### src/rtl/trng_sampler_ctrl.sv
// trng_sampler_ctrl: sequences a 2:1 ring-oscillator mux and samples each source in turn.
// Each output bit is the XOR of one source-0 sample and one source-1 sample. Bits are
// packed LSB-first into WIDTH-bit words and handed over on a valid/ready handshake.
// Optional build macro: TRNG_HEALTH_EN adds a repetition-count health test with a
// sticky FAULT state.
module trng_sampler_ctrl #(
    parameter int unsigned WIDTH         = 8,
    parameter int unsigned SETTLE_CYCLES = 4,
    parameter int unsigned SAMPLE_DIV    = 16,
    parameter int unsigned REP_LIMIT     = 16
) (
    input  logic             clk,
    input  logic             rst_n,
    input  logic             ena,
    input  logic             mux_y,
    output logic             mux_sel,
    output logic [WIDTH-1:0] rnd_data,
    output logic             rnd_valid,
    input  logic             rnd_ready,
    output logic             busy,
    output logic             health_fail
);

    localparam int unsigned P  = SETTLE_CYCLES + SAMPLE_DIV;
    localparam int unsigned PW = (P > 1) ? $clog2(P) : 1;
    localparam int unsigned BW = $clog2(WIDTH + 1);
    localparam logic [PW-1:0] PLast = PW'(P - 1);
    localparam logic [BW-1:0] BLast = BW'(WIDTH - 1);

    typedef enum logic [2:0] {
        StIdle,
        StPhase0,
        StPhase1,
        StHold,
        StFault
    } state_t;

    state_t           state_q, state_d;
    logic [PW-1:0]    pcnt_q, pcnt_d;
    logic [BW-1:0]    bcnt_q, bcnt_d;
    logic [WIDTH-1:0] shreg_q, shreg_d;
    logic [WIDTH-1:0] rnd_data_q, rnd_data_d;
    logic             rnd_valid_q, rnd_valid_d;
    logic             mux_sel_q, mux_sel_d;
    logic             a_q, a_d;
    logic             lead_q, lead_d;
    logic [1:0]       sync_q;
    logic             ys;
    logic             sample;
    logic             new_bit;
    logic [WIDTH-1:0] new_word;
    logic             fault_hit;
    logic             clr_run;

    // Two-flop synchronizer for the asynchronous mux output
    always_ff @(posedge clk or negedge rst_n) begin
        if (!rst_n) begin
            sync_q <= 2'b00;
        end else begin
            sync_q <= {sync_q[0], mux_y};
        end
    end

    assign ys       = sync_q[1];
    // lead_q inserts one idle phase cycle after IDLE exit so the first word has the same
    // latency as the steady-state word period (which includes the HOLD cycle).
    assign sample   = (pcnt_q == PLast) && !lead_q;
    assign new_bit  = a_q ^ ys;
    assign new_word = {new_bit, shreg_q[WIDTH-1:1]};

`ifdef TRNG_HEALTH_EN
    localparam int unsigned RW = $clog2(REP_LIMIT + 1);
    localparam logic [RW-1:0] RLimit = RW'(REP_LIMIT);

    logic [RW-1:0] rcnt_q, rcnt_d, rcnt_next;
    logic          prev_q, prev_d;
    logic          health_fail_q, health_fail_d;

    // Run length of the combined bit stream, including the bit being produced now
    always_comb begin
        rcnt_next = RW'(1);
        if ((rcnt_q != '0) && (new_bit == prev_q)) begin
            rcnt_next = rcnt_q + RW'(1);
        end
    end

    assign fault_hit = (state_q == StPhase1) && sample && (rcnt_next == RLimit);

    // Health state: updated on every produced bit, cleared on IDLE entry, sticky fail flag
    always_comb begin
        rcnt_d        = rcnt_q;
        prev_d        = prev_q;
        health_fail_d = health_fail_q | fault_hit;
        if (clr_run) begin
            rcnt_d = '0;
            prev_d = 1'b0;
        end else if ((state_q == StPhase1) && sample) begin
            rcnt_d = rcnt_next;
            prev_d = new_bit;
        end
    end

    // Health registers
    always_ff @(posedge clk or negedge rst_n) begin
        if (!rst_n) begin
            rcnt_q        <= '0;
            prev_q        <= 1'b0;
            health_fail_q <= 1'b0;
        end else begin
            rcnt_q        <= rcnt_d;
            prev_q        <= prev_d;
            health_fail_q <= health_fail_d;
        end
    end

    assign health_fail = health_fail_q;
`else
    assign fault_hit   = 1'b0;
    assign health_fail = 1'b0;
`endif

    // Next-state and datapath update for the sequencer
    always_comb begin
        state_d     = state_q;
        pcnt_d      = pcnt_q;
        bcnt_d      = bcnt_q;
        shreg_d     = shreg_q;
        rnd_data_d  = rnd_data_q;
        rnd_valid_d = rnd_valid_q;
        mux_sel_d   = mux_sel_q;
        a_d         = a_q;
        lead_d      = lead_q;
        clr_run     = 1'b0;
        unique case (state_q)
            StIdle: begin
                mux_sel_d = 1'b0;
                if (ena) begin
                    state_d = StPhase0;
                    pcnt_d  = '0;
                    bcnt_d  = '0;
                    shreg_d = '0;
                    lead_d  = 1'b1;
                end
            end
            StPhase0, StPhase1: begin
                if (!ena) begin
                    // Abort: the partial word is dropped
                    state_d   = StIdle;
                    pcnt_d    = '0;
                    bcnt_d    = '0;
                    shreg_d   = '0;
                    lead_d    = 1'b0;
                    mux_sel_d = 1'b0;
                    clr_run   = 1'b1;
                end else if (lead_q) begin
                    lead_d = 1'b0;
                end else if (!sample) begin
                    pcnt_d = pcnt_q + PW'(1);
                end else if (state_q == StPhase0) begin
                    a_d       = ys;
                    pcnt_d    = '0;
                    state_d   = StPhase1;
                    mux_sel_d = 1'b1;
                end else begin
                    shreg_d   = new_word;
                    pcnt_d    = '0;
                    mux_sel_d = 1'b0;
                    if (fault_hit) begin
                        state_d = StFault;
                    end else if (bcnt_q == BLast) begin
                        state_d     = StHold;
                        bcnt_d      = '0;
                        rnd_data_d  = new_word;
                        rnd_valid_d = 1'b1;
                    end else begin
                        state_d = StPhase0;
                        bcnt_d  = bcnt_q + BW'(1);
                    end
                end
            end
            StHold: begin
                mux_sel_d = 1'b0;
                if (rnd_ready) begin
                    rnd_valid_d = 1'b0;
                    bcnt_d      = '0;
                    pcnt_d      = '0;
                    if (ena) begin
                        state_d = StPhase0;
                    end else begin
                        state_d = StIdle;
                        shreg_d = '0;
                        clr_run = 1'b1;
                    end
                end
            end
            StFault: begin
                mux_sel_d   = 1'b0;
                rnd_valid_d = 1'b0;
            end
            default: begin
                state_d = StIdle;
            end
        endcase
    end

    // Sequencer state registers
    always_ff @(posedge clk or negedge rst_n) begin
        if (!rst_n) begin
            state_q     <= StIdle;
            pcnt_q      <= '0;
            bcnt_q      <= '0;
            shreg_q     <= '0;
            rnd_data_q  <= '0;
            rnd_valid_q <= 1'b0;
            mux_sel_q   <= 1'b0;
            a_q         <= 1'b0;
            lead_q      <= 1'b0;
        end else begin
            state_q     <= state_d;
            pcnt_q      <= pcnt_d;
            bcnt_q      <= bcnt_d;
            shreg_q     <= shreg_d;
            rnd_data_q  <= rnd_data_d;
            rnd_valid_q <= rnd_valid_d;
            mux_sel_q   <= mux_sel_d;
            a_q         <= a_d;
            lead_q      <= lead_d;
        end
    end

    assign mux_sel   = mux_sel_q;
    assign rnd_data  = rnd_data_q;
    assign rnd_valid = rnd_valid_q;
    assign busy      = (state_q != StIdle);

endmodule
### config.mk
export PLATFORM = ihp-sg13g2
export DESIGN_NAME = trng_sampler_ctrl
export DESIGN_NICKNAME = d
export VERILOG_FILES = /design/src/rtl/trng_sampler_ctrl.sv
export SDC_FILE = /design/constraint.sdc
export NUM_CORES = 1
export LEC_CHECK = 0
export BUFFER_PORTS_ARGS = -buffer_cell sg13g2_buf_2
export CAP_MARGIN = 20
export CORE_MARGIN = 17
export CORE_UTILIZATION = 52
export DETAILED_ROUTE_END_ITERATION = 7
export PLACE_DENSITY = 0.77
export SETUP_SLACK_MARGIN = 0.5
export SLEW_MARGIN = 20
export SYNTH_ARGS = -nofsm -noshare
export SYNTH_HDL_FRONTEND = slang
export SYNTH_SLANG_ARGS = --single-unit
### constraint.sdc
create_clock -name clk -period 1.22 [get_ports clk]
set_input_delay 0.061 -clock clk [delete_from_list [all_inputs] [get_ports clk]]
set_output_delay 0.061 -clock clk [all_outputs]
set_load 0.01 [all_outputs]
# Word-level counts from Yosys, hierarchy flattened
# Index checks and enable logic that the tools add are counted.
# word_totals
out_inout_bits	12
mem_bits_rw	0
word_cells	97
input_bits	5
mem_count	0
latchBits	0
ff_bits	34
rom_bits	0
# op_classes
div_mod_pow	0
n_reduce_logical	19
n_eq_ne	17
addsub	2
n_shift	0
order_cmp	0
bitwise	4
multipliers	0
n_mux	45
# op_table
cell	n
8-bit two-way mux	7
4-bit two-way mux	7
5-bit two-way mux	5
8-bit one-hot mux with 3 select lines	1
2-bit != test, second input constant	8
3-bit two-way mux	5
5-bit one-hot mux with 3 select lines	1
7-bit AND reduction	2
1-bit two-way mux	12
3-bit one-hot mux with 4 select lines	1
4-bit one-hot mux with 3 select lines	1
6-bit AND reduction	2
5-bit AND reduction	2
3-bit != test, second input constant	3
3-bit nonzero test	3
3-bit by 2-bit equality test with 1-bit output, second input constant	2
5-bit by 1-bit adder with 5-bit output, second input constant	1
5-bit equality test, second input constant	1
4-bit by 1-bit adder with 4-bit output, second input constant	1
4-bit by 3-bit equality test with 1-bit output, second input constant	1
2-bit two-way mux	2
1-bit one-hot mux with 2 select lines	2
4-bit AND reduction	1
2-bit nonzero test	2
12 further kinds	14

# Longest topological paths before layout
# Gate-level depths: netlist (run 1).
# logic_depth
ltp_word	7
ltp_mapped	7
ltp_nobuf	5

# Worst setup path before layout (run 1)
# Ideal clock, no wire load.
# synth_timing
path_type	reg2reg
startpoint	register pcnt_q[0]
endpoint	register rnd_data_q[0] (netlist: rnd_data[0])
arrival_time_ns	1.139
t_required_ns	1.098
path_slack_ns	-0.041
setup_ns	0.122
period_less_slack_ns	1.261
path_buffers	1
path_stages_with_launch	6
cell_sequence	dfrbpq_1 > nand2_2 > or4_1 > buf_4 > nor4_2 > mux2_1
# synth_via
elab_chain_cells	3
# synth_rtl
element	line	source
start, declared	39	logic [PW-1:0] pcnt_q, pcnt_d;
start signal, assigned	220	pcnt_q <= pcnt_d;
5-bit equality test	67	assign sample = (pcnt_q == PLast) && !lead_q;
1-bit logical AND	67	
6-bit AND reduction (no source line)	--	
end signal, assigned	223	rnd_data_q <= rnd_data_d;
end, declared	42	logic [WIDTH-1:0] rnd_data_q, rnd_data_d;
# Every way passes these cells.
# A chain may end at the register's enable or synchronous reset.

# Worst setup path in the final report (run 1)
# layout_timing
startpoint	register lead_q
endpoint	register bcnt_q[1]
# layout_via
elab_chain_cells	4
word_cells_on_any_way	5
cone_classes	eq/ne (2); reduce/logical (3)
# layout_rtl
element	line	source
start, declared	46	logic lead_q, lead_d;
start signal, assigned	227	lead_q <= lead_d;
1-bit logical NOT	67	
1-bit logical AND	67	
3-bit != test (no source line)	--	
6-bit AND reduction (no source line) (*)	--	
end signal, assigned	221	bcnt_q <= bcnt_d;
end, declared	40	logic [BW-1:0] bcnt_q, bcnt_d;
# Every way passes the cells marked *; elsewhere a longest branch is shown, timed or not.

==> results of run 1 <==
==> path summary, 6_finish.rpt <==
| kind | from | to | slack, ns |
|---|---|---|---|
| max | lead_q$_DFFE_PN0P_ | bcnt_q[1]$_DFFE_PN0P_ | 0.07 |
| min | rnd_ready | state_q[0]$_DFFE_PN0P_ | 0.03 |
| max reg2reg | lead_q$_DFFE_PN0P_ | bcnt_q[1]$_DFFE_PN0P_ | 0.07 |
| min reg2reg | sync_q[0]$_DFF_PN0_ | sync_q[1]$_DFF_PN0_ | 0.19 |
| max in group asynchronous | rst_n | bcnt_q[2]$_DFFE_PN0P_ | 0.84 |
| min in group asynchronous | rst_n | pcnt_q[0]$_DFFE_PN0P_ | 0.08 |
==> power breakdown <==
part	internal [µW]	total [µW]	switching [µW]
clock	334	585	251
combinational	59.7	129	68.9
sequential	1440	1450	8.96
total	1830	2160	329
==> cells by family (layout without fill, tap and decap cells) <==
kind of cell / count (synthesis) / in the layout / synth area share (%)
AND/OR/NAND/NOR: 61 / 61 / 20.84
flip-flops: 32 / 32 / 55.24
AO/OA/AOI/OAI: 27 / 27 / 9.207
multiplexers: 16 / 16 / 10.23
buffers and inverters: 9 / 99 / 2.685
XOR/XNOR: 3 / 3 / 1.535
other: 1 / 1 / 0.2558
==> Yosys cell counts <==
master / count
dfrbpq_1: 32
mux2_1: 16
a21oi_1: 12
o21ai_1: 11
nor2_1: 9
nand3_1: 8
and2_1: 7
nand2_1: 7
nand3b_1: 7
nand2b_1: 4
nor3_1: 4
a21o_1: 3
buf_1: 3
inv_1: 3
or2_1: 3
xnor2_1: 3
buf_4: 2
nor2b_1: 2
or3_1: 2
a221oi_1: 1
and3_1: 1
buf_2: 1
nand2_2: 1
nand4_1: 1
nor4_1: 1
nor4_2: 1
or2_2: 1
or3_2: 1
or4_1: 1
tielo: 1
==> worst max-delay path, stage by stage (launching register included) <==
cell	delay (ns)
dfrbpq_2	0.19
nand2b_1	0.11
or4_1	0.21
buf_2	0.10
buf_8	0.08
or2_2	0.14
o21ai_1	0.11
a21o_1	0.10
==> stage by stage <==
| step | area (µm²) | hold slack [ns] | setup WS (ns) | std cells |
|---|---|---|---|---|
| detailed placement | 3054 | 0.1522 | 0.006360 | 174 |
| CTS | 3643 | 0.01494 | 0.1353 | 231 |
| finish | 3788 | 0.02873 | 0.06912 | 239 |
| global placement | 3054 | 0.1526 | 0.02922 | 174 |
| global route | 3788 | 0.01751 | 0.01175 | 239 |
| floorplan | 2872 | 0.09323 | 0.01793 | 149 |
==> placed cells by master (no fill, tap or decap), types with 7 or more instances in the layout <==
master / count
nand3b_1: 7
buf_4: 12
buf_1: 53
mux2_1: 16
nand3_1: 8
dfrbpq_2: 11
a21oi_1: 7
dfrbpq_1: 21
o21ai_1: 11
buf_2: 25
nand2_1: 7
==> layer usage <==
layer | wire [µm] | part of all wire [%]
Metal2 | 2875 | 54
Metal3 | 2002 | 38
Metal4 | 444 | 8.3
Metal5 | 10 | 0.19
==> area by class of cell <==
| cell class | count | area [µm²] | share of cell area [%] |
|---|---|---|---|
| inverters | 3 | 18.14 | 0.4789 |
| tie cells | 1 | 7.258 | 0.1916 |
| clock buffers | 16 | 181.4 | 4.789 |
| repair buffers | 80 | 738.5 | 19.49 |
| multi-input cells | 107 | 1256 | 33.14 |
| flip-flops and latches | 32 | 1588 | 41.91 |
==> sequential cells by signal, summed over array words and instances (netlist names) <==
| signal | flops |
|---|---|
| a_q | 1 |
| bcnt_q | 4 |
| lead_q | 1 |
| mux_sel | 1 |
| pcnt_q | 5 |
| rnd_data | 8 |
| rnd_valid | 1 |
| shreg_q | 7 |
| state_q | 2 |
| sync_q | 2 |
==> repair_timing <==
item                       in CTS  in global routing
hold buffers                    1                  0
resized for setup              19                 19
setup buffers                  40                  8
pin swaps                      11                 12
setup endpoints to repair      30                 30
hold endpoints to repair        1                  0
==> flow_metrics.tcl, run 1 <==
set metrics [dict create \
    layout.nets 239 \
    antenna_found_initial 0 \
    dieWidth_um 107.9 \
    antenna_cells 0 \
    whs_path_depth 2 \
    drv_cap 0 \
    place.gp.congestion 0.4727 \
    min_period_ns 1.151 \
    drtPass1Iterations 4 \
    syn_inst 149 \
    grt_max_degree 9 \
    grt_usage_pct 6.892 \
    top_usage_layer "Metal2" \
    maxSlewViolCount 0 \
    clkLatencyLatePin_ns 0.22 \
    grt_pass1_vias 1422 \
    max_freq_mhz 868.9 \
    start_util_pct 53.80 \
    setup_viol 0 \
    synth_top_area_share_pct 55.24 \
    portBuffers 15 \
    clock-sinks 32 \
    ys_types 30 \
    crit_type "register to register" \
    grt_pass1_wl_um 8452 \
    initialDrtViolationCount 124 \
    htreeDepth 3 \
    clk_pin_slew_worst_paths_ns 0.04 \
    reg2reg_depth 7 \
    die_area_mm2 0.01164 \
    clockBufferDepth 2 \
    viasPerCell 6.100 \
    status "complete, no violations" \
    ys_warn_count 1 \
    netlist_area_mm2 0.002838 \
    hold_path.class "input pin to register" \
    finalSetupTns_ns 0 \
    hpwlAfterDp_um 3344 \
    area_growth_pct 33.50 \
    ys_seq_elements 32 \
    n_fill_cell 225 \
    gr-total-overflow 0 \
    cts-buffers-inserted 9 \
    synth.area.top_cells "dfrbpq_1, mux2_1, a21oi_1" \
    powerDensity_mw_per_mm2 569.8 \
    tritoncts "done" \
    io_pins 17 \
    drt_wl_total_um 5333 \
    drc 0 \
    core_mm2 0.005274 \
    critPathRequiredTime_ns 1.33 \
    via_count 1458 \
    period_share_pct 94.33 \
    yosysSeqAreaShare_pct 55.24 \
    cts-root-buf "buf_4" \
    synth_fp_nets 154 \
    grt_use_metal4_pct 0.5965 \
    drive_above_1_share_pct 29.71 \
    slew_headroom_pct 90.72 \
    skew_ns 0.009201 \
    metal3_usage_pct 9.117 \
    std_cell_rows 19 \
    hold_viol_final 0 \
    tightest_slew_ns 0.2326 \
    tap_cells 0 \
    arrival_ns 1.26 \
    drv_fanout 0 \
    critPathLaunchType "register" \
    metal2_usage_pct 19.22 \
    path_max_fanout 3 \
    rsz0062_at_grt "true" \
    finalPower_uw 2159 \
    ant_nets 0 \
    wl_per_cell_um 22.31 \
    utilization_pct 71.83 \
    yosysTopAreaCell "dfrbpq_1" \
    avgSynthCellArea_um2 19.05 \
    cp-end-kind "register" \
    ir_drop_mv 3.596 \
    power_leakage_uw 0.1210 \
    die_y_um 107.9 \
]
Power figures use the tool's default switching activity.
==> run 2, diff against run 1 <==
==> constraint.sdc (replaced) <==
create_clock -name clk -period 1.22 [get_ports clk]
set_input_delay 0 -clock clk [delete_from_list [all_inputs] [get_ports clk]]
set_output_delay 0 -clock clk [all_outputs]
set_load 0.01 [all_outputs]
==> flow_metrics.tcl, run 2 (same netlist as run 1, synthesis figures left out) <==
set metrics [dict create \
    arrival_ns 1.26 \
    powerDensity_mw_per_mm2 588.0 \
    ir_drop_mv 3.480 \
    timing.hold.ws_ns 0.008738 \
    drt_wl_total_um 5238 \
    period_share_pct 95.49 \
    cpPeakStageDelay_ns 0.24 \
    path_max_fanout 4 \
    gr-total-overflow 0 \
    viasPerCell 5.926 \
    cts-buffers-inserted 9 \
    finalSetupTns_ns 0 \
    crit_type "register to register" \
    drv_fanout 0 \
    std_cell_rows 19 \
    hpwlAfterDp_um 3313 \
    clockBufferDepth 2 \
    critPathTopFamily "simple AND/OR/NAND/NOR gates" \
    htreeDepth 3 \
    utilization_pct 69.90 \
    clkLatencyLatePin_ns 0.22 \
    tritoncts "done" \
    tap_cells 0 \
    grt_usage_pct 6.837 \
    clk_pin_slew_worst_paths_ns 0.04 \
    slew_headroom_pct 90.81 \
    power_leakage_uw 0.1273 \
    die_y_um 107.9 \
    portBuffers 15 \
    cts-root-buf "buf_4" \
    cp_cell_sequence "nand2_2, or4_1, nor4_2, buf_1, buf_2, mux2_1" \
    rsz0062_at_grt "true" \
    skew_ns 0.007146 \
    layout.nets 230 \
    tightest_slew_ns 0.2304 \
    drive_above_1_share_pct 26.96 \
    via_count 1363 \
    worst-path-buf-inv 2 \
    status "complete, no violations" \
    cp-end-kind "register" \
    critPathRequiredTime_ns 1.32 \
    wl_per_cell_um 22.77 \
    maxSlewViolCount 0 \
    io_pins 17 \
    initialDrtViolationCount 129 \
    grt_pass1_vias 1373 \
    min_period_ns 1.165 \
    core_mm2 0.005274 \
    clock-sinks 32 \
    area_growth_pct 29.92 \
    final_cell_mix "buf_1, dfrbpq_1, buf_2" \
    final_common_cell "buf_1" \
    largest_register_ffs 8 \
    grt_max_degree 9 \
    critPathLaunchType "register" \
    drv_cap 0 \
    crit_path_top_delay_cell "or4_1" \
    drc 0 \
    start_util_pct 53.80 \
    place.gp.congestion 0.4724 \
    antenna_cells 0 \
    ant_nets 0 \
    dieWidth_um 107.9 \
    antenna_found_initial 0 \
    die_area_mm2 0.01164 \
    max_freq_mhz 858.4 \
    hold_viol_final 0 \
    hold_path.class "input pin to asynchronous set/reset pin" \
    grt_pass1_wl_um 8431 \
    n_fill_cell 217 \
    setup_viol 0 \
    drtPass1Iterations 4 \
]
-- run 2: cell types whose count changed in the layout (fill, tap and decap cells not counted), moves of 2 or more --
cell / change
buf_1: -5
buf_2: -3
buf_8: -2
dfrbpq_1: +5
dfrbpq_2: -5
-- run 2: area by class of cell --
class                   instances  area (µm²)  share of cell area, %
clock buffers                  16       181.4                  4.921
inverters                       3       18.14                 0.4921
multi-input cells             107        1257                  34.10
flip-flops and latches         32        1579                  42.82
tie cells                       1       7.258                 0.1969
repair buffers                 71       644.1                  17.47
-- run 2: per-layer routing --
metal | routed length, µm | share of wire, % | vias to the layer above | GRT usage (%)
Metal2 | 2772 | 53 | 603 | 18.62
Metal1 | - | - | 705 | -
Metal3 | 2084 | 40 | 55 | 9.505
Metal5 | 0 | 0 | - | 0
Metal4 | 380 | 7.3 | 0 | 0.4261
-- run 2: repair_timing --
item	4_1_cts	5_1_grt
setup buffers	28	11
gates cloned	0	0
pin swaps	8	6
resized for setup	18	7
hold buffers	2	0
setup endpoints to repair	30	30
endpoints found under the hold margin	2	0
-- run 2: worst paths after layout --
path,cells past startpoint,slack [ns],startpoint,endpoint
worst max register to register,6,0.05,pcnt_q[1]$_DFFE_PN0P_,rnd_data[6]$_DFFE_PN0P_
min in group clk,4,0.07,rnd_ready,rnd_valid$_DFFE_PN0P_
worst min-delay path,1,0.009,rst_n,pcnt_q[4]$_DFFE_PN0P_
max in group asynchronous,3,0.81,rst_n,rnd_data[1]$_DFFE_PN0P_
worst min register to register,0,0.19,sync_q[0]$_DFF_PN0_,sync_q[1]$_DFF_PN0_
worst max-delay path,6,0.05,pcnt_q[1]$_DFFE_PN0P_,rnd_data[6]$_DFFE_PN0P_
-- run 2: power breakdown --
group          internal, µW  switching (µW)
clock                   334             257
sequential             1440            8.94
combinational          62.3            69.7
-- run 2: per-stage QoR --
| step | area (µm²) | instances | total power (µW) | worst slack [ns] |
|---|---|---|---|---|
| after floorplan | 2872 | 149 | 1522 | 0.01793 |
| after global placement | 3054 | 173 | 1550 | 0.02857 |
| after detailed placement | 3054 | 173 | 1555 | 0.008505 |
| after CTS | 3576 | 219 | 2168 | 0.07824 |
| after global routing | 3687 | 230 | 2243 | -0.002940 |
| final | 3687 | 230 | 2168 | 0.05498 |
==> run 3, diff against run 2 <==
--- a/config.mk
+++ b/config.mk
@@ -10,6 +10,7 @@
 export CORE_MARGIN = 17
 export CORE_UTILIZATION = 52
 export DETAILED_ROUTE_END_ITERATION = 7
+export MAX_ROUTING_LAYER = Metal4
 export PLACE_DENSITY = 0.77
 export SETUP_SLACK_MARGIN = 0.5
 export SLEW_MARGIN = 20
==> flow_metrics.tcl, run 3 (same netlist as run 1, synthesis figures left out) <==
set metrics [dict create \
    status "complete, no violations" \
    wl_metal4_um 360 \
    crit_type "register to register" \
    pwr-share-seq_pct 66.5 \
    skew_ns 0.008341 \
    tightest_slew_ns 0.2330 \
    metal3_usage_pct 9.538 \
    wl_metal2_um 2928 \
    place.gp.congestion 0.5823 \
    layout.area.seq_mm2 0.001579 \
    grt_pass1_vias 1382 \
    timing.rr.end "pcnt_q[2]$_DFFE_PN0P_" \
    rsz0062_at_grt "true" \
    area_growth_pct 29.99 \
    maxSlewViolCount 0 \
    tap_cells 0 \
    arrival_ns 1.26 \
    die_y_um 107.9 \
    gr-total-overflow 0 \
    drive_above_1_share_pct 26.64 \
    finalSetupTns_ns 0 \
    dieWidth_um 107.9 \
    largest_register_ffs 8 \
    combPwrFrac_pct 6.2 \
    antenna_found_initial 0 \
    antenna_cells 0 \
    setup_viol 0 \
    path_max_fanout 3 \
    clock-sinks 32 \
    grt_usage_pct 9.503 \
    reg2reg_depth 9 \
    top_usage_layer "Metal2" \
    cp-end-kind "register" \
    period_share_pct 95.74 \
    layout.nets 229 \
    crit-reg2reg-launch "lead_q$_DFFE_PN0P_" \
    via_count 1394 \
    wl_per_cell_um 23.53 \
    die_area_mm2 0.01164 \
    hold_path.class "input pin to asynchronous set/reset pin" \
    utilization_pct 69.93 \
    cts-root-buf "buf_4" \
    critPathRequiredTime_ns 1.31 \
    drc 0 \
    power.internal_uw 1834 \
    start_util_pct 53.80 \
    grt_pass1_wl_um 8438 \
    min_period_ns 1.168 \
    multiInputGateArea_mm2 0.001252 \
    powerDensity_mw_per_mm2 589.2 \
    viasPerCell 6.087 \
    io_pins 17 \
    hold_viol_final 0 \
    cts-buffers-inserted 9 \
    final_cells 229 \
    final_cell_mix "buf_1, dfrbpq_1, buf_2" \
    dp_cells 173 \
    clk_pin_slew_worst_paths_ns 0.04 \
    metal2_usage_pct 18.53 \
    power_leakage_uw 0.1276 \
    drt_wl_total_um 5389 \
    max_freq_mhz 856.2 \
    critPathLaunchType "register" \
    ir_drop_mv 3.516 \
    slew_headroom_pct 90.71 \
    core_mm2 0.005274 \
    ant_nets 0 \
    clockBufferDepth 2 \
    initialDrtViolationCount 103 \
    drv_cap 0 \
    portBuffers 15 \
    switching_share_pct 15.61 \
    htreeDepth 3 \
    p_clk_share_pct 27.3 \
    reg2reg_slack_ns 0.05 \
    grt_use_metal4_pct 0.4261 \
    route.metal3.wl_um 2100 \
    drtPass1Iterations 4 \
    tritoncts "done" \
    clkLatencyLatePin_ns 0.22 \
    hpwlAfterDp_um 3313 \
    n_fill_cell 217 \
    std_cell_rows 19 \
    drv_fanout 0 \
    final_common_cell "buf_1" \
    grt_max_degree 9 \
    netSwitchingPower_uw 339.4 \
]
[run 3: timing repair]
action | 4_1_cts | 5_1_grt
gates resized for setup | 18 | 7
hold buffers | 2 | 0
endpoints found under the hold margin | 2 | 0
setup buffers | 28 | 10
pin swaps | 8 | 6
endpoints found under the setup margin | 30 | 30
[run 3: area by class of cell]
class                           count  area share (%)
Timing Repair Buffer               70           17.66
Tie cell                            1          0.1968
Sequential cell                    32           42.79
Multi-Input combinational cell    107           33.94
Inverter                            3          0.4919
Clock buffer                       16           4.919
[run 3: worst max path at each step]
stage / cells after the start / to / slack (ns) / startpoint
after floorplan: 5 / rnd_data[0]$_DFFE_PN0P_ / 0.02 / pcnt_q[0]$_DFFE_PN0P_
after global placement: 5 / rnd_data[0]$_DFFE_PN0P_ / 0.03 / bcnt_q[0]$_DFFE_PN0P_
after detailed placement: 5 / rnd_data[1]$_DFFE_PN0P_ / 0.009 / bcnt_q[0]$_DFFE_PN0P_
after CTS: 5 / rnd_data[1]$_DFFE_PN0P_ / 0.08 / lead_q$_DFFE_PN0P_
after global routing: 6 / rnd_data[6]$_DFFE_PN0P_ / 0.003 / lead_q$_DFFE_PN0P_
final: 9 / pcnt_q[2]$_DFFE_PN0P_ / 0.05 / lead_q$_DFFE_PN0P_
[run 3: layer usage]
| layer | vias up | part of all wire [%] |
|---|---|---|
| Metal1 | 702 | - |
| Metal2 | 630 | 54 |
| Metal4 | 0 | 6.7 |
| Metal3 | 62 | 39 |
| Metal5 | - | 0 |
[run 3: worst max-delay path, stage by stage (launching register included)]
cell and delay, ns:
dfrbpq_2 0.19, nand2b_1 0.11, buf_1 0.09, buf_1 0.07, buf_1 0.07, nor4_2 0.17, buf_2 0.15, a21oi_1 0.05
nor2_2 0.10, a21oi_2 0.05
[run 3: per-stage QoR]
stage	area, µm²	hold WS (ns)	worst slack, ns	total power (µW)
global route	3689	0.003621	0.002875	2246
floorplan	2872	0.03223	0.01793	1522
detailed placement	3054	0.09223	0.008505	1555
CTS	3576	0.008091	0.07824	2168
global placement	3054	0.09154	0.02857	1550
finish	3689	0.009262	0.05198	2174
[run 3: power by group through the flow]
| stage | clock network (µW) | registers [µW] | logic (µW) |
|---|---|---|---|
| detailed placement | 0 | 1460 | 92.8 |
| CTS | 603 | 1450 | 120 |
| finish | 593 | 1450 | 136 |
| global route | 655 | 1440 | 147 |
| global placement | 0 | 1460 | 89.3 |
| floorplan | 0 | 1460 | 62.6 |
